## src/rtl/exec_core.sv

```systemverilog
// exec_core: single-cycle decode + 8x16 register file + 16-bit ALU.
// Define EXEC_CORE_SHIFT_EN to add the SLL/SRL opcodes (0x08/0x09).
module exec_core (
  input  logic         CLK,
  input  logic         RST,
  input  logic [15:0]  instr,
  output logic         halted,
  output logic [15:0]  alu_result,
  output logic [127:0] reg_state
);
  localparam int DATA_W    = 16;
  localparam int NUM_REGS  = 8;
  localparam int REG_IDX_W = 3;
  localparam logic [3:0] OP_ADD  = 4'h1;
  localparam logic [3:0] OP_SUB  = 4'h2;
  localparam logic [3:0] OP_AND  = 4'h3;
  localparam logic [3:0] OP_OR   = 4'h4;
  localparam logic [3:0] OP_XOR  = 4'h5;
  localparam logic [3:0] OP_ADDI = 4'h6;
  localparam logic [3:0] OP_LI   = 4'h7;
  localparam logic [3:0] OP_SLL  = 4'h8;
  localparam logic [3:0] OP_SRL  = 4'h9;
  logic [6:0]           opcode;
  logic [REG_IDX_W-1:0] rs, rt, rd;
  logic                 reg_write_en, itype;
  logic [3:0]           alu_op;
  logic [DATA_W-1:0]    imm, a, b;
  logic [DATA_W-1:0]    regs_q [NUM_REGS];
  logic [DATA_W-1:0]    regs_d [NUM_REGS];
  assign opcode = instr[15:9];
  assign rs     = instr[8:6];
  assign rt     = instr[5:3];
  assign rd     = instr[2:0];
  assign imm    = {{(DATA_W-3){rs[2]}}, rs};
  always_comb begin
    halted = opcode == 7'h00;
`ifdef EXEC_CORE_SHIFT_EN
    reg_write_en = opcode >= 7'h01 && opcode <= 7'h09;
`else
    reg_write_en = opcode >= 7'h01 && opcode <= 7'h07;
`endif
    itype  = opcode == 7'h06 || opcode == 7'h07;
    // Non-writing opcodes map to op 0 so the ALU output is a quiet zero.
    alu_op = reg_write_en ? opcode[3:0] : 4'h0;
  end
  assign a = itype ? imm : regs_q[rs];
  assign b = regs_q[rt];
  always_comb begin
    alu_result = (alu_op == OP_ADD || alu_op == OP_ADDI) ? a + b :
                 alu_op == OP_SUB ? a - b :
                 alu_op == OP_AND ? a & b :
                 alu_op == OP_OR  ? a | b :
                 alu_op == OP_XOR ? a ^ b :
                 alu_op == OP_LI  ? a :
`ifdef EXEC_CORE_SHIFT_EN
                 alu_op == OP_SLL ? b << a[3:0] :
                 alu_op == OP_SRL ? b >> a[3:0] :
`endif
                 '0;
  end
  always_comb begin
    regs_d = regs_q;
    if (reg_write_en) regs_d[rd] = alu_result;
  end
  always_ff @(posedge CLK or posedge RST) begin
    if (RST) regs_q <= '{default: '0};
    else     regs_q <= regs_d;
  end
  for (genvar g = 0; g < NUM_REGS; g++) begin : g_flat
    assign reg_state[g*DATA_W +: DATA_W] = regs_q[g];
  end
endmodule

```

## config.mk

```make
export PLATFORM = asap7
export DESIGN_NAME = exec_core
export DESIGN_NICKNAME = d
export VERILOG_FILES = /design/src/rtl/exec_core.sv
export SDC_FILE = /design/constraint.sdc
export NUM_CORES = 1
export LEC_CHECK = 0
export ABC_AREA = 1
export BUFFER_PORTS_ARGS = -buffer_cell BUFx2_ASAP7_75t_R
export CORE_MARGIN = 2.5
export CORE_UTILIZATION = 50
export CORNER = BC
export DETAILED_ROUTE_END_ITERATION = 6
export PLACE_DENSITY_LB_ADDON = 0.25
export SLEW_MARGIN = 10
export SYNTH_ARGS = -nofsm -noshare
export SYNTH_HDL_FRONTEND = slang
export SYNTH_SLANG_ARGS = --single-unit
```

## constraint.sdc

```tcl
# times in ps, capacitances in fF
create_clock -name CLK -period 453 [get_ports CLK]
set_input_delay 22.65 -clock CLK [delete_from_list [all_inputs] [get_ports CLK]]
set_output_delay 22.65 -clock CLK [all_outputs]
set_load 1 [all_outputs]
```

==> Word level (Yosys, flattened, before mapping) <==
Cells that the tools add are included.
{ "classes": {"add_sub_neg": 2, "mul": 0, "div_mod_pow": 0, "order_cmp": 6, "eq_ne": 9, "shift": 0, "n_mux": 17, "n_bitwise": 6, "n_reduce_logical": 5} }
{ "ops": {"columns": ["operator", "count"], "rows": [
  ["16-bit two-way mux", 12],
  ["128-bit bitwise mux", 1],
  ["16-bit binary-select mux with 3-bit select", 2],
  ["16-bit demux with 3-bit select", 1],
  ["16-bit adder", 1],
  ["16-bit AND", 1],
  ["4-bit by 3-bit == test with 1-bit output (second input constant)", 4],
  ["16-bit OR", 1],
  ["16-bit subtractor", 1],
  ["16-bit bitwise XOR", 1],
  ["7-bit by 3-bit == test with 1-bit output (second input constant)", 2],
  ["4-bit greater-or-equal comparator (second input constant)", 3],
  ["3-bit inverter with 4-bit output", 3],
  ["4-bit by 2-bit == test with 1-bit output (second input constant)", 2],
  ["7-bit by 1-bit greater-or-equal comparator with 1-bit output (second input constant)", 1],
  ["7-bit by 3-bit less-or-equal comparator with 1-bit output (second input constant)", 1],
  ["7-bit zero test", 1],
  ["4-bit by 1-bit == test with 1-bit output (second input constant)", 1],
  ["4-bit by 1-bit < comparator with 1-bit output (second input constant)", 1],
  ["4-bit two-way mux", 1],
  ["1-bit logical AND", 2],
  ["1-bit logical OR", 2]
]} }
{ "totals": {"reg_bits": 128, "latchBits": 0, "ram_bits": 0, "romBits": 0, "inputBits": 18, "output_inout_bits": 145, "word_cells": 53, "n_memories": 0} }

==> Longest topological paths before layout <==
Gate-level depths: netlist (run 1).
{ "logic_depth": {"depth_word": 12, "mapped_depth": 22, "mapped_depth_nobuf": 20} }

==> Worst setup path before layout (run 1) <==
No wires, ideal clock.
{ "synth_timing": {"kind": "input-to-output", "start": "in instr[6]", "end": "out alu_result[14]", "arrival_time_ps": 312.8, "t_required_ps": 430.4, "setup_slack_ps": 117.6, "stages": 21, "path_buffers": 3, "cell_sequence": "BUFx6f INVx6 BUFx12f BUFx12f NOR2x1 NOR2x1 NOR2x1 OAI21x1 NAND2x2 INVx1 FAx1 INVx1 AOI21x1 OAI21x1 OAI21x1 NAND2x1 NAND2x1 AND2x2 OAI21x1 NOR2x2 INVx2"} }
{ "synth_via": {"elab_chain_cells": 11, "word_cells_on_any_way": 16, "classes_between": "add/sub (2); mux (10); bitwise (4)"} }
{ "synth_rtl": {"columns": ["element", "line", "source"], "rows": [
  ["from (decl)", "6", "input logic [15:0] instr,"],
  ["3-bit inverter with 4-bit output (implied by the code)", "46", "assign a = itype ? imm : regs_q[rs];"],
  ["16-bit binary-select mux with 3-bit select", "46", null],
  ["16-bit two-way mux (implied by the code) (2 in series)", "46", null],
  ["16-bit two-way mux (*)", "46", null],
  ["branches (longest 5 deep; another with 16-bit subtractor)", null, null],
  ["16-bit two-way mux (*)", "49", "alu_result = (alu_op == OP_ADD || alu_op == OP_ADDI) ? a + b :"],
  ["to (decl)", "8", "output logic [15:0] alu_result,"]
]} }
Every way passes the cells marked *. The select of a mux whose other input is x is not followed.

==> Final worst setup path (run 1) <==
{ "layout_timing": {"start": "reg regs_q (netlist bit reg_state[80])", "end": "out alu_result[10]"} }
{ "layout_via": {"elab_chain_cells": 7, "word_cells_on_any_way": 11, "classes_between": "add/sub (2); mux (9)"} }
{ "layout_rtl": {"columns": ["element", "line", "source"], "rows": [
  ["from (decl)", "28", "logic [DATA_W-1:0] regs_q [NUM_REGS];"],
  ["from (signal assigned)", "67", "else regs_q <= regs_d;"],
  ["16-bit binary-select mux with 3-bit select", "46", null],
  ["16-bit two-way mux (implied by the code) (2 in series)", "46", null],
  ["16-bit two-way mux", "46", null],
  ["16-bit subtractor", "50", "alu_op == OP_SUB ? a - b :"],
  ["16-bit two-way mux", "50", null],
  ["16-bit two-way mux (*)", "49", null]
]} }
Mark *: on every way between the ends. The rest lies on a longest branch, timed or not. The select of a mux whose other input is x is not followed.

==> results of run 1 <==
area by class of cell:
type                    count  area, sq um  area share (%)
tie cells                 128         5.60            2.74
clock inverters            11        0.962           0.470
inverters                 217         10.1            4.92
well taps                 140         4.08            1.99
flip-flops and latches    128         48.5            23.7
repair buffers            189         14.7            7.16
clock buffers              21         3.97            1.94
multi-input cells        1115          117            57.1
worst paths after layout:
path                                            from                          to  slack, ps  depth (start not counted)
hold / removal                                   RST   reg_state[36]$_DFFE_PP0P_          9                          5
min in group CLK                            instr[2]   reg_state[11]$_DFFE_PP0P_         20                          6
hold reg to reg            reg_state[64]$_DFFE_PP0P_   reg_state[64]$_DFFE_PP0P_         55                          2
max in group asynchronous                        RST  reg_state[105]$_DFFE_PP0P_        355                          6
setup reg to reg           reg_state[80]$_DFFE_PP0P_   reg_state[26]$_DFFE_PP0P_        104                         18
setup / recovery           reg_state[80]$_DFFE_PP0P_              alu_result[10]         27                         19
worst min-delay path, stage by stage:
cell               delay [ps]
BUFx2_ASAP7_75t_R          10
BUFx2_ASAP7_75t_R          12
BUFx2_ASAP7_75t_R          12
BUFx2_ASAP7_75t_R          13
INVx3_ASAP7_75t_R          27
placed cells by master (no fill, tap or decap), types with 15 or more instances in the layout:
cell type / instances
NOR2x1_ASAP7_75t_R: 284
INVx1_ASAP7_75t_R: 195
BUFx2_ASAP7_75t_R: 166
OAI21x1_ASAP7_75t_R: 165
AOI21x1_ASAP7_75t_R: 156
NAND2x1_ASAP7_75t_R: 152
DFFASRHQNx1_ASAP7_75t_R: 128
TIEHIx1_ASAP7_75t_R: 128
AO21x1_ASAP7_75t_R: 117
AND2x2_ASAP7_75t_R: 54
NOR2x2_ASAP7_75t_R: 35
XOR2x2_ASAP7_75t_R: 22
NAND2x2_ASAP7_75t_R: 19
BUFx3_ASAP7_75t_R: 18
OA21x2_ASAP7_75t_R: 17
AOI211x1_ASAP7_75t_R: 17
BUFx10_ASAP7_75t_R: 16
INVx2_ASAP7_75t_R: 15
layer usage:
layer	track usage (%)	wire, microns	vias to the layer above
M7	0	0	-
M6	0	0	0
M5	1.78	132	0
M4	3.87	690	118
M3	20.6	2460	1002
M2	23.0	1760	8083
M1	-	-	5311
repair_timing:
action / 4_1_cts / 5_1_grt
setup buffers: 0 / 0
endpoints found under the hold margin: 4 / 34
hold buffers: 1 / 2
kinds of logic (layout without fill, tap and decap cells):
family                   Yosys count  in the layout  share of synthesized area [%]
buffers and inverters            298            438                           10.5
other                              1            128                         0.0237
AO/OA/AOI/OAI                    500            500                           30.4
flip-flops                       128            128                           26.3
adder cells (fa/ha/maj)            3              3                          0.292
AND/OR/NAND/NOR                  581            581                           29.9
XOR/XNOR                          31             31                           2.69
cells in the mapped netlist (8+ instances only):
master	number	area share [%]
AND2x2_ASAP7_75t_R	54	2.6
NOR2x1_ASAP7_75t_R	284	13
XNOR2x2_ASAP7_75t_R	9	0.78
BUFx6f_ASAP7_75t_R	17	1.3
AOI211x1_ASAP7_75t_R	17	1.6
DFFASRHQNx1_ASAP7_75t_R	128	26
NAND2x2_ASAP7_75t_R	19	1.5
AO32x1_ASAP7_75t_R	13	0.82
INVx2_ASAP7_75t_R	15	0.47
BUFx2_ASAP7_75t_R	40	1.6
AND3x1_ASAP7_75t_R	13	0.62
OA21x2_ASAP7_75t_R	17	0.94
INVx1_ASAP7_75t_R	196	4.6
OAI21x1_ASAP7_75t_R	165	10
NOR2x2_ASAP7_75t_R	35	2.8
BUFx12f_ASAP7_75t_R	9	1.3
NAND2x1_ASAP7_75t_R	152	7.2
XOR2x2_ASAP7_75t_R	22	1.9
OAI22x1_ASAP7_75t_R	10	0.79
NAND3x1_ASAP7_75t_R	9	0.78
AOI21x1_ASAP7_75t_R	156	9.9
AO21x1_ASAP7_75t_R	117	5.5
BUFx3_ASAP7_75t_R	8	0.38
report_power, final:
part | internal (mW) | switching (mW)
registers | 0.443 | 0.0937
logic | 0.353 | 0.540
clock network | 0.256 | 0.197
stage by stage:
stage	cells	power [mW]	util [%]
after floorplan	1669	1.27	-
after CTS	1946	1.89	56.4
after detailed placement	1913	1.44	55.0
after global placement	1913	1.43	55.0
final	1949	1.88	56.5
after global routing	1949	1.95	56.5
==> summary.json, run 1 <==
{
  "finalCriticalPeriod_ps": 426,
  "die-width_microns": 24.2,
  "tritoncts.num_buffers": 17,
  "crit_chain": "INVx1 > NOR2x1 > NOR2x1 > NOR2x1 > AOI21x1 > NOR2x1 > NAND2x1 > INVx2 > FAx1 > INVx1 > AOI21x1 > OAI21x1 > OAI21x1 > AOI21x1 > XOR2x2 > OAI21x1 > NOR2x2 > INVx1 > BUFx2",
  "num_io_pins": 163,
  "coreArea_sq_um": 362,
  "worstSetupPathType": "register to primary output",
  "number_of_search_and_repair_iterations_in_the_first_detailed_routing_pass": 4,
  "slowest_stage": "DFFASRHQNx1_ASAP7_75t_R",
  "layout-area-overhead-vs-synth_pct": 10.8,
  "ctsRootBufferMaster": "BUFx4_ASAP7_75t_R",
  "drtIter0Drc": 256,
  "max_reg_flops": 128,
  "worstPathMaxFanout": 9,
  "clock_tree.buffer_depth": 2,
  "dp_worst_setup_slack_ps": 53.6,
  "floorplan.die_area_sq_um": 587,
  "post_synthesis_cell_count": 1542,
  "fin_worst_hold_slack_ps": 9.00,
  "worst_slack_ps": 27.5,
  "placement.cell_area_sq_um": 199,
  "detail_route.wirelength_microns": 5040,
  "post_synth_instance_area_sq_um": 185,
  "fraction_of_final_layout_cells_with_drive_strength_greater_than_1_pct": 22.5,
  "finalNetCount": 1816,
  "report.final.hold_viol_count": 0,
  "postSynthRegisterBits": 128,
  "yosys_warnings": 1,
  "drv_slew": 0,
  "clock.fmax_mhz": 2350,
  "stdcell_area_sq_um": 205,
  "hpwlAfterDp_microns": 3900,
  "first_global_vias": 12800,
  "critPathRequiredTime_ps": 430,
  "max_slew_margin_pct": 37.1,
  "buffers_inverters_on_critical_path": 5,
  "most_common_cell_type_on_the_critical_path": "NOR2x1_ASAP7_75t_R",
  "vdd.ir_drop.worst_mv": 3.24,
  "n_fill_cell": 2066,
  "post_synth.cell_area_avg_sq_um": 0.120,
  "dr_total_vias": 14500,
  "vias_per_cell": 7.45,
  "yosys.cell_types.count": 38,
  "numPortBuffers": 162,
  "endpoint_kind": "primary output",
  "cts-htree-levels": 4,
  "p_leak_nw": 110,
  "setup-tns-final_ps": 0,
  "synthFlopType": "DFFASRHQNx1_ASAP7_75t_R",
  "cp-start-kind": "register",
  "route.detailed.drc": 0,
  "maximum_number_of_pins_on_one_net_before_global_route_repair": 81,
  "first_pass_grt_wire_length_microns": 7480,
  "clk_latency_ps": 64,
  "ctsResizeCount": 0,
  "grt_usage_pct": 10.1,
  "power.density_cell_area_nw_per_um2": 9200,
  "place.gp.congestion": 0.589,
  "arrival_time_at_the_worst_endpoint_ps": 403,
  "worst_setup_hold_path_clk_slew_ps": 15,
  "num_rows": 70,
  "critical_path.top_delay_family": "simple AND/OR/NAND/NOR gates",
  "timing.final.setup_violations": 0,
  "number_of_clock_sinks": 128,
  "synth.yosys.seq_area_share_pct": 26.3,
  "diodes": 0,
  "initial_core_util_pct": 51.0,
  "grt_setup_unrepaired": "false",
  "die-height_microns": 24.2,
  "cts_tree": "built",
  "worstHoldPathType": "input port to async pin",
  "final_min_period_over_clock_period_pct": 93.9,
  "drv_cap": 0,
  "worst_clock_skew_ps": 6.05,
  "routed_wire_length_per_instance_microns": 2.59,
  "global_route.overflow_total": 0,
  "cpPeakStageDelay_ps": 49,
  "worst-slew-pin-transition_ps": 201,
  "ys_async_sr_fraction_pct": 100,
  "outcome": "finished clean",
  "postRouteAntennaNets": 0
}
Note: power is estimated with default switching activity, not from simulation.
==> run 2: changes to the inputs <==
--- a/config.mk
+++ b/config.mk
@@ -7,6 +7,8 @@
 export LEC_CHECK = 0
 export ABC_AREA = 1
 export BUFFER_PORTS_ARGS = -buffer_cell BUFx2_ASAP7_75t_R
+export CAP_MARGIN = 40
+export CORE_ASPECT_RATIO = 0.8
 export CORE_MARGIN = 2.5
 export CORE_UTILIZATION = 50
 export CORNER = BC
==> run 2 against run 1 <==
- global-route usage grew 0.54 points
- power grew 11%
- fmax shrank 2.0%
- final area grew 1.6%
- critical path depth is the same
- flip-flop and latch count is the same
- sequential power is essentially flat
- first-iteration DRC count grew 20%
- critical endpoint is now alu_result[8]
- largest power group unchanged
==> summary.json, run 2 (synthesis results as in run 1) <==
{
  "rr_startpoint": "reg_state[16]$_DFFE_PP0P_",
  "fraction_of_final_layout_cells_with_drive_strength_greater_than_1": {"value": 22.8, "unit": "%", "change": "+0.34 points"},
  "numPortBuffers": {"value": 162, "change": "unchanged"},
  "placement.cell_area": {"value": 200, "unit": "sq um", "change": "+0.54%"},
  "detail_route.wirelength": {"value": 5270, "unit": "microns", "change": "+4.4%"},
  "place.gp.congestion": {"value": 0.597, "change": "+1.3%"},
  "cell_internal_pwr": {"value": 1.24, "unit": "mW", "change": "+18%"},
  "num_rows": {"value": 62, "change": "-11%"},
  "grt_usage": {"value": 10.7, "unit": "%", "change": "+0.54 points"},
  "buffers_inverters_on_critical_path": {"value": 6, "change": "+1"},
  "finalCriticalPeriod": {"value": 434, "unit": "ps", "change": "+8.70 ps"},
  "slowest_stage": "DFFASRHQNx1_ASAP7_75t_R",
  "grt_setup_unrepaired": "false",
  "cts-htree-levels": {"value": 4, "change": "unchanged"},
  "seq_area": {"value": 48.5, "unit": "sq um", "change": "unchanged"},
  "drtIter0Drc": {"value": 308, "change": "+20%"},
  "endpoint_kind": "primary output",
  "crit_chain": "NAND2x1 > NAND2x1 > INVx1 > NOR2x1 > AOI21x1 > NOR2x1 > NAND2x1 > INVx2 > FAx1 > INVx1 > AOI21x1 > OAI21x1 > INVx1 > AO21x1 > XOR2x2 > OAI21x1 > NOR2x2 > INVx1 > BUFx2",
  "clock_tree.buffer_depth": {"value": 2, "change": "unchanged"},
  "routed_wire_length_per_instance": {"value": 2.71, "unit": "microns", "change": "+4.8%"},
  "fin_worst_hold_slack": {"value": 10.2, "unit": "ps", "change": "+1.19 ps"},
  "layout-area-overhead-vs-synth_pct": 12.6,
  "worstHoldPathType": "input port to async pin",
  "number_of_clock_sinks": {"value": 128, "change": "unchanged"},
  "first_pass_grt_wire_length": {"value": 7760, "unit": "microns", "change": "+3.7%"},
  "worst-slew-pin-transition": {"value": 170, "unit": "ps", "change": "-31.5 ps"},
  "worst-r2r-cell-count": {"value": 18, "change": "unchanged"},
  "totalPowerFinal": {"value": 2.09, "unit": "mW", "change": "+11%"},
  "drv_cap": {"value": 0, "change": "unchanged"},
  "dr_total_vias": {"value": 14800, "change": "+1.9%"},
  "first_global_vias": {"value": 12700, "change": "-0.50%"},
  "final_min_period_over_clock_period": {"value": 95.9, "unit": "%", "change": "+1.9 points"},
  "initial_core_util": {"value": 51.5, "unit": "%", "change": "+0.49 points"},
  "arrival_time_at_the_worst_endpoint": {"value": 412, "unit": "ps", "change": "+9 ps"},
  "switchingPower": {"value": 0.854, "unit": "mW", "change": "+2.8%"},
  "maximum_number_of_pins_on_one_net_before_global_route_repair": {"value": 44, "change": "-46%"},
  "p_leak": {"value": 114, "unit": "nW", "change": "+3.6%"},
  "postRouteAntennaNets": {"value": 0, "change": "unchanged"},
  "multi_input_comb_area": {"value": 117, "unit": "sq um", "change": "unchanged"},
  "critPathRequiredTime": {"value": 430, "unit": "ps", "change": "about the same"},
  "worstSetupPathType": "register to primary output",
  "critical_path.top_delay_family": "simple AND/OR/NAND/NOR gates",
  "global_route.overflow_total": {"value": 0, "change": "unchanged"},
  "cpPeakStageDelay": {"value": 56, "unit": "ps", "change": "+6 ps"},
  "setup-tns-final": {"value": 0, "unit": "ps", "change": "unchanged"},
  "comb_power_share": {"value": 42.9, "unit": "%", "change": "-4.6 points"},
  "hpwlAfterDp": {"value": 4040, "unit": "microns", "change": "+3.4%"},
  "clock.fmax": {"value": 2300, "unit": "MHz", "change": "-2.0%"},
  "num_io_pins": {"value": 163, "change": "unchanged"},
  "report.final.hold_viol_count": {"value": 0, "change": "unchanged"},
  "die-width": {"value": 26.5, "unit": "microns", "change": "+9.4%"},
  "worstReg2RegEnd": "reg_state[40]$_DFFE_PP0P_",
  "tritoncts.num_buffers": {"value": 17, "change": "unchanged"},
  "outcome": "finished clean",
  "vias_per_cell": {"value": 7.62, "change": "+2.3%"},
  "max_slew_margin": {"value": 46.9, "unit": "%", "change": "+9.8 points"},
  "ctsRootBufferMaster": "BUFx8_ASAP7_75t_R",
  "clk_latency": {"value": 63, "unit": "ps", "change": "about the same"},
  "drv_slew": {"value": 0, "change": "unchanged"},
  "stdcell_area": {"value": 208, "unit": "sq um", "change": "+1.6%"},
  "number_of_search_and_repair_iterations_in_the_first_detailed_routing_pass": {"value": 4, "change": "unchanged"},
  "worst_clock_skew": {"value": 7.14, "unit": "ps", "change": "+1.09 ps"},
  "layout.cells.most_common": "NOR2x1_ASAP7_75t_R",
  "die-height": {"value": 22.2, "unit": "microns", "change": "-8.4%"},
  "max_reg_flops": {"value": 128, "change": "unchanged"},
  "seq_power_share": {"value": 25.8, "unit": "%", "change": "-2.7 points"},
  "dp_worst_setup_slack": {"value": 44.9, "unit": "ps", "change": "-8.76 ps"},
  "floorplan.die_area": {"value": 588, "unit": "sq um", "change": "+0.21%"},
  "most_common_cell_type_on_the_critical_path": "INVx1_ASAP7_75t_R",
  "worst_setup_hold_path_clk_slew": {"value": 11, "unit": "ps", "change": "-4 ps"},
  "route.detailed.drc": {"value": 0, "change": "unchanged"},
  "switching_share": {"value": 40.8, "unit": "%", "change": "-3.3 points"},
  "finalNetCount": {"value": 1825, "change": "+0.50%"},
  "diodes": {"value": 0, "change": "unchanged"},
  "r2r_slack": {"value": 99, "unit": "ps", "change": "-5 ps"},
  "cp-start-kind": "register",
  "layout_common_cells": "NOR2x1_ASAP7_75t_R, INVx1_ASAP7_75t_R, BUFx2_ASAP7_75t_R, OAI21x1_ASAP7_75t_R, AOI21x1_ASAP7_75t_R",
  "worstPathMaxFanout": {"value": 9, "change": "unchanged"},
  "vdd.ir_drop.worst": {"value": 5.05, "unit": "mV", "change": "+56%"},
  "coreArea": {"value": 359, "unit": "sq um", "change": "-0.95%"},
  "worst_slack": {"value": 18.7, "unit": "ps", "change": "-8.70 ps"},
  "power.density_cell_area": {"value": 10100, "unit": "nW/um^2", "change": "+9.4%"},
  "share_clk_of_total_power": {"value": 31.3, "unit": "%", "change": "+7.3 points"},
  "n_fill_cell": {"value": 1961, "change": "-5.1%"},
  "timing.final.setup_violations": {"value": 0, "change": "unchanged"},
  "cts_tree": "built"
}
==> run 2: timing repair <==
item | 4_1_cts | 5_1_grt
endpoints found under the hold margin | 30 | 0
resized for setup | 0 | 0
hold buffers | 4 | 0
setup buffers | 0 | 0
==> run 2: how the worst max path moves through the flow <==
stage | startpoint | end | cells past startpoint
global placement | instr[7] | alu_result[8] | 21
global route | reg_state[16]$_DFFE_PP0P_ | alu_result[8] | 19
detailed placement | instr[7] | alu_result[8] | 21
CTS | reg_state[16]$_DFFE_PP0P_ | alu_result[8] | 19
floorplan | instr[6] | alu_result[14] | 21
finish | reg_state[16]$_DFFE_PP0P_ | alu_result[8] | 19
==> run 2: metrics by stage <==
step | utilization (%) | cells
floorplan | - | 1669
global placement | 55.7 | 1905
detailed placement | 55.8 | 1906
CTS | 57.9 | 1941
global route | 57.9 | 1941
finish | 57.9 | 1941
==> run 2: layout make-up <==
| type | count | area share (%) |
|---|---|---|
| inverters | 217 | 4.84 |
| clock buffers | 25 | 3.29 |
| repair buffers | 198 | 7.67 |
| multi-input cells | 1115 | 56.2 |
| well taps | 124 | 1.74 |
| flip-flops and latches | 128 | 23.3 |
| tie cells | 128 | 2.69 |
| clock inverters | 6 | 0.245 |
==> run 2: worst min-delay path: stages <==
cell               delay, ps
BUFx2_ASAP7_75t_R         10
BUFx2_ASAP7_75t_R         12
BUFx2_ASAP7_75t_R         12
BUFx2_ASAP7_75t_R         14
INVx3_ASAP7_75t_R         19
==> run 2: power by group through the flow <==
stage                     Clock (mW)  Sequential, mW  Combinational (mW)
after floorplan                    0           0.531               0.736
after global placement             0           0.544               0.889
after detailed placement           0           0.545               0.898
after CTS                      0.656           0.538               0.901
after global routing           0.672           0.543               0.943
final                          0.656           0.539               0.898
==> run 2: metal layers <==
| layer | GRT usage [%] | vias to the layer above | wire, microns |
|---|---|---|---|
| M1 | - | 5328 | - |
| M2 | 24.8 | 8173 | 1940 |
| M3 | 20.8 | 1158 | 2450 |
| M4 | 4.63 | 126 | 750 |
| M5 | 1.71 | 0 | 125 |
| M6 | 0 | 0 | 0 |
| M7 | 0 | - | 0 |
==> run 3: changes to the inputs <==
--- a/config.mk
+++ b/config.mk
@@ -13,7 +13,7 @@
 export CORE_UTILIZATION = 50
 export CORNER = BC
 export DETAILED_ROUTE_END_ITERATION = 6
-export PLACE_DENSITY_LB_ADDON = 0.25
+export PLACE_DENSITY = 0.71
 export SLEW_MARGIN = 10
 export SYNTH_ARGS = -nofsm -noshare
 export SYNTH_HDL_FRONTEND = slang
==> constraint.sdc (replaced) <==
# times in ps, capacitances in fF
create_clock -name CLK -period 530 [get_ports CLK]
set_input_delay 26.5 -clock CLK [delete_from_list [all_inputs] [get_ports CLK]]
set_output_delay 26.5 -clock CLK [all_outputs]
set_load 1 [all_outputs]
==> run 3 against run 2 <==
- utilization down 0.45 points
- final area is 0.77% lower
- critical path depth up 1
- combinational power is 15% lower
- register-to-register slack better by 70 ps
- count of clock-buffer cells in the layout shrank 4
- highest routed layer unchanged
- clock power is 18% lower
- clock skew is 3.4 ps higher
- largest power group unchanged
==> summary.json, run 3 (synthesis results as in run 1) <==
{
  "die-height": {"value": 22.2, "unit": "microns", "change": "unchanged"},
  "ctsRootBufferMaster": "BUFx8_ASAP7_75t_R",
  "route.detailed.drc": {"value": 0, "change": "unchanged"},
  "worst-r2r-cell-count": {"value": 19, "change": "+1"},
  "hpwlAfterDp": {"value": 3990, "unit": "microns", "change": "-1.2%"},
  "drv_slew": {"value": 0, "change": "unchanged"},
  "cp-start-kind": "input port",
  "endpoint_kind": "primary output",
  "grt_usage": {"value": 10.8, "unit": "%", "change": "+0.080 points"},
  "layout-area-overhead-vs-synth_pct": 11.7,
  "maximum_number_of_pins_on_one_net_before_global_route_repair": {"value": 53, "change": "+20%"},
  "drv_cap": {"value": 0, "change": "unchanged"},
  "finalCriticalPeriod_ps": 451,
  "diodes": {"value": 0, "change": "unchanged"},
  "setup-tns-final": {"value": 0, "unit": "ps", "change": "unchanged"},
  "postRouteAntennaNets": {"value": 0, "change": "unchanged"},
  "vdd.ir_drop.worst": {"value": 4.01, "unit": "mV", "change": "-21%"},
  "r2r_slack": {"value": 170, "unit": "ps", "change": "+70 ps"},
  "clk_latency": {"value": 66, "unit": "ps", "change": "+3 ps"},
  "timing.final.setup_violations": {"value": 0, "change": "unchanged"},
  "floorplan.die_area": {"value": 588, "unit": "sq um", "change": "unchanged"},
  "initial_core_util": {"value": 51.5, "unit": "%", "change": "unchanged"},
  "worstPathMaxFanout": {"value": 27, "change": "+18"},
  "max_slew_margin": {"value": 50.9, "unit": "%", "change": "+4.0 points"},
  "routed_wire_length_per_instance": {"value": 2.74, "unit": "microns", "change": "+0.89%"},
  "drtIter0Drc": {"value": 294, "change": "-4.5%"},
  "tritoncts.num_buffers": {"value": 17, "change": "unchanged"},
  "ctsResizeCount": {"value": 0, "change": "unchanged"},
  "number_of_search_and_repair_iterations_in_the_first_detailed_routing_pass": {"value": 4, "change": "unchanged"},
  "fin_worst_hold_slack": {"value": 1.04, "unit": "ps", "change": "-9.15 ps"},
  "place.gp.congestion": {"value": 0.596, "change": "-0.13%"},
  "worst_clock_skew": {"value": 10.5, "unit": "ps", "change": "+3.40 ps"},
  "critPathRequiredTime": {"value": 503, "unit": "ps", "change": "+73 ps"},
  "outcome": "finished clean",
  "cts_tree": "built",
  "dr_total_vias": {"value": 14800, "change": "-0.16%"},
  "worst-slew-pin-transition": {"value": 157, "unit": "ps", "change": "-12.7 ps"},
  "n_fill_cell": {"value": 2019, "change": "+3.0%"},
  "num_rows": {"value": 62, "change": "unchanged"},
  "instances_no_fill": {"value": 1932, "change": "-0.46%"},
  "clock.fmax_mhz": 2220,
  "post_cts_hold_buffer_count": {"value": 2, "change": "-2"},
  "num_io_pins": {"value": 163, "change": "unchanged"},
  "layout.cells.most_common": "NOR2x1_ASAP7_75t_R",
  "worstHoldPathType": "input port to async pin",
  "report.final.hold_viol_count": {"value": 0, "change": "unchanged"},
  "timing.critical_path.from": "instr[6]",
  "die-width": {"value": 26.5, "unit": "microns", "change": "unchanged"},
  "finalNetCount": {"value": 1815, "change": "-0.55%"},
  "number_of_clock_sinks": {"value": 128, "change": "unchanged"},
  "final_min_period_over_clock_period_pct": 85.0,
  "grt_setup_unrepaired": "false",
  "cts-htree-levels": {"value": 4, "change": "unchanged"},
  "layout_common_cells": "NOR2x1_ASAP7_75t_R, INVx1_ASAP7_75t_R, OAI21x1_ASAP7_75t_R, BUFx2_ASAP7_75t_R, AOI21x1_ASAP7_75t_R",
  "worst_setup_hold_path_clk_slew": {"value": 10, "unit": "ps", "change": "about the same"},
  "first_pass_grt_wire_length": {"value": 7870, "unit": "microns", "change": "+1.4%"},
  "arrival_time_at_the_worst_endpoint": {"value": 424, "unit": "ps", "change": "+12 ps"},
  "p_leak": {"value": 113, "unit": "nW", "change": "-1.2%"},
  "coreArea": {"value": 359, "unit": "sq um", "change": "unchanged"},
  "first_global_vias": {"value": 13100, "change": "+2.9%"},
  "worstReg2RegEnd": "reg_state[62]$_DFFE_PP0P_",
  "detail_route.wirelength": {"value": 5290, "unit": "microns", "change": "+0.42%"},
  "cts_post_setup_buffers_inserted": {"value": 0, "change": "unchanged"},
  "global_route.overflow_total": {"value": 0, "change": "unchanged"},
  "placed_cells_incl_taps": {"value": 1898, "change": "-0.42%"},
  "power.density_cell_area": {"value": 8560, "unit": "nW/um^2", "change": "-15%"},
  "fraction_of_final_layout_cells_with_drive_strength_greater_than_1": {"value": 22.5, "unit": "%", "change": "-0.38 points"},
  "numPortBuffers": {"value": 162, "change": "unchanged"},
  "worst_setup_path_endpoint": "alu_result[14]",
  "worstSetupPathType": "input port to primary output",
  "rr_startpoint": "reg_state[16]$_DFFE_PP0P_",
  "max_reg_flops": {"value": 128, "change": "unchanged"},
  "vias_per_cell": {"value": 7.64, "change": "+0.31%"},
  "clock_tree.buffer_depth": {"value": 2, "change": "unchanged"}
}
run 3: cell count changes in the layout (fill, tap and decap cells not counted), sizes merged:
cell / delta
BUF: -14
INV: +5
run 3: worst min path at each step:
stage	slack, ps	endpoint	cells after the start
final	1	reg_state[53]$_DFFE_PP0P_	4
after global routing	1	reg_state[18]$_DFFE_PP0P_	4
after CTS	0.6	reg_state[67]$_DFFE_PP0P_	4
after detailed placement	42	reg_state[21]$_DFFE_PP0P_	2
after global placement	53	reg_state[2]$_DFFE_PP0P_	2
after floorplan	51	reg_state[32]$_DFFE_PP0P_	2
run 3: layout make-up:
class                           instances  area, sq um  share of cell area [%]
Multi-Input combinational cell       1115          117                    56.6
Sequential cell                       128         48.5                    23.5
Timing Repair Buffer                  188         14.7                    7.12
Inverter                              217         10.1                    4.88
Clock buffer                           21         6.08                    2.95
Tie cell                              128         5.60                    2.71
Tap cell                              124         3.62                    1.75
Clock inverter                         11        0.919                   0.445
run 3: routing by layer:
metal / vias up / GRT usage, % / share of wire (%) / routed length, microns
M1: 5309 / - / - / -
M2: 8173 / 24.2 / 35 / 1860
M3: 1157 / 21.5 / 48 / 2540
M4: 123 / 4.51 / 14 / 748
M5: 0 / 2.01 / 2.7 / 142
M6: 0 / 0 / 0 / 0
M7: - / 0 / 0 / 0
run 3: stage by stage:
stage | instance area [sq um] | power (mW) | worst slack (ps) | util (%)
CTS | 206 | 1.77 | 90.0 | 57.5
global route | 206 | 1.82 | 67.3 | 57.5
finish | 206 | 1.77 | 79.4 | 57.5
detailed placement | 199 | 1.23 | 90.2 | 55.5
global placement | 198 | 1.22 | 93.3 | 55.3
floorplan | 190 | 1.08 | 187 | -
run 3: where the power goes:
group	internal [mW]	switching (mW)	total, mW
sequential	0.380	0.0801	0.460
clock	0.342	0.197	0.539
combinational	0.303	0.464	0.767
run 3: worst max-delay path, cell delays in order:
cell,delay [ps]
BUFx2_ASAP7_75t_R,38
BUFx3_ASAP7_75t_R,44
OAI21x1_ASAP7_75t_R,19
NOR2x1_ASAP7_75t_R,12
NOR2x1_ASAP7_75t_R,11
OAI21x1_ASAP7_75t_R,17
NAND2x2_ASAP7_75t_R,14
INVx1_ASAP7_75t_R,19
FAx1_ASAP7_75t_R,19
INVx1_ASAP7_75t_R,15
AOI21x1_ASAP7_75t_R,10
OAI21x1_ASAP7_75t_R,22
OAI21x1_ASAP7_75t_R,17
NAND2x1_ASAP7_75t_R,15
NAND2x1_ASAP7_75t_R,10
AND2x2_ASAP7_75t_R,17
OAI21x1_ASAP7_75t_R,13
NOR2x2_ASAP7_75t_R,22
INVx2_ASAP7_75t_R,10
BUFx2_ASAP7_75t_R,15
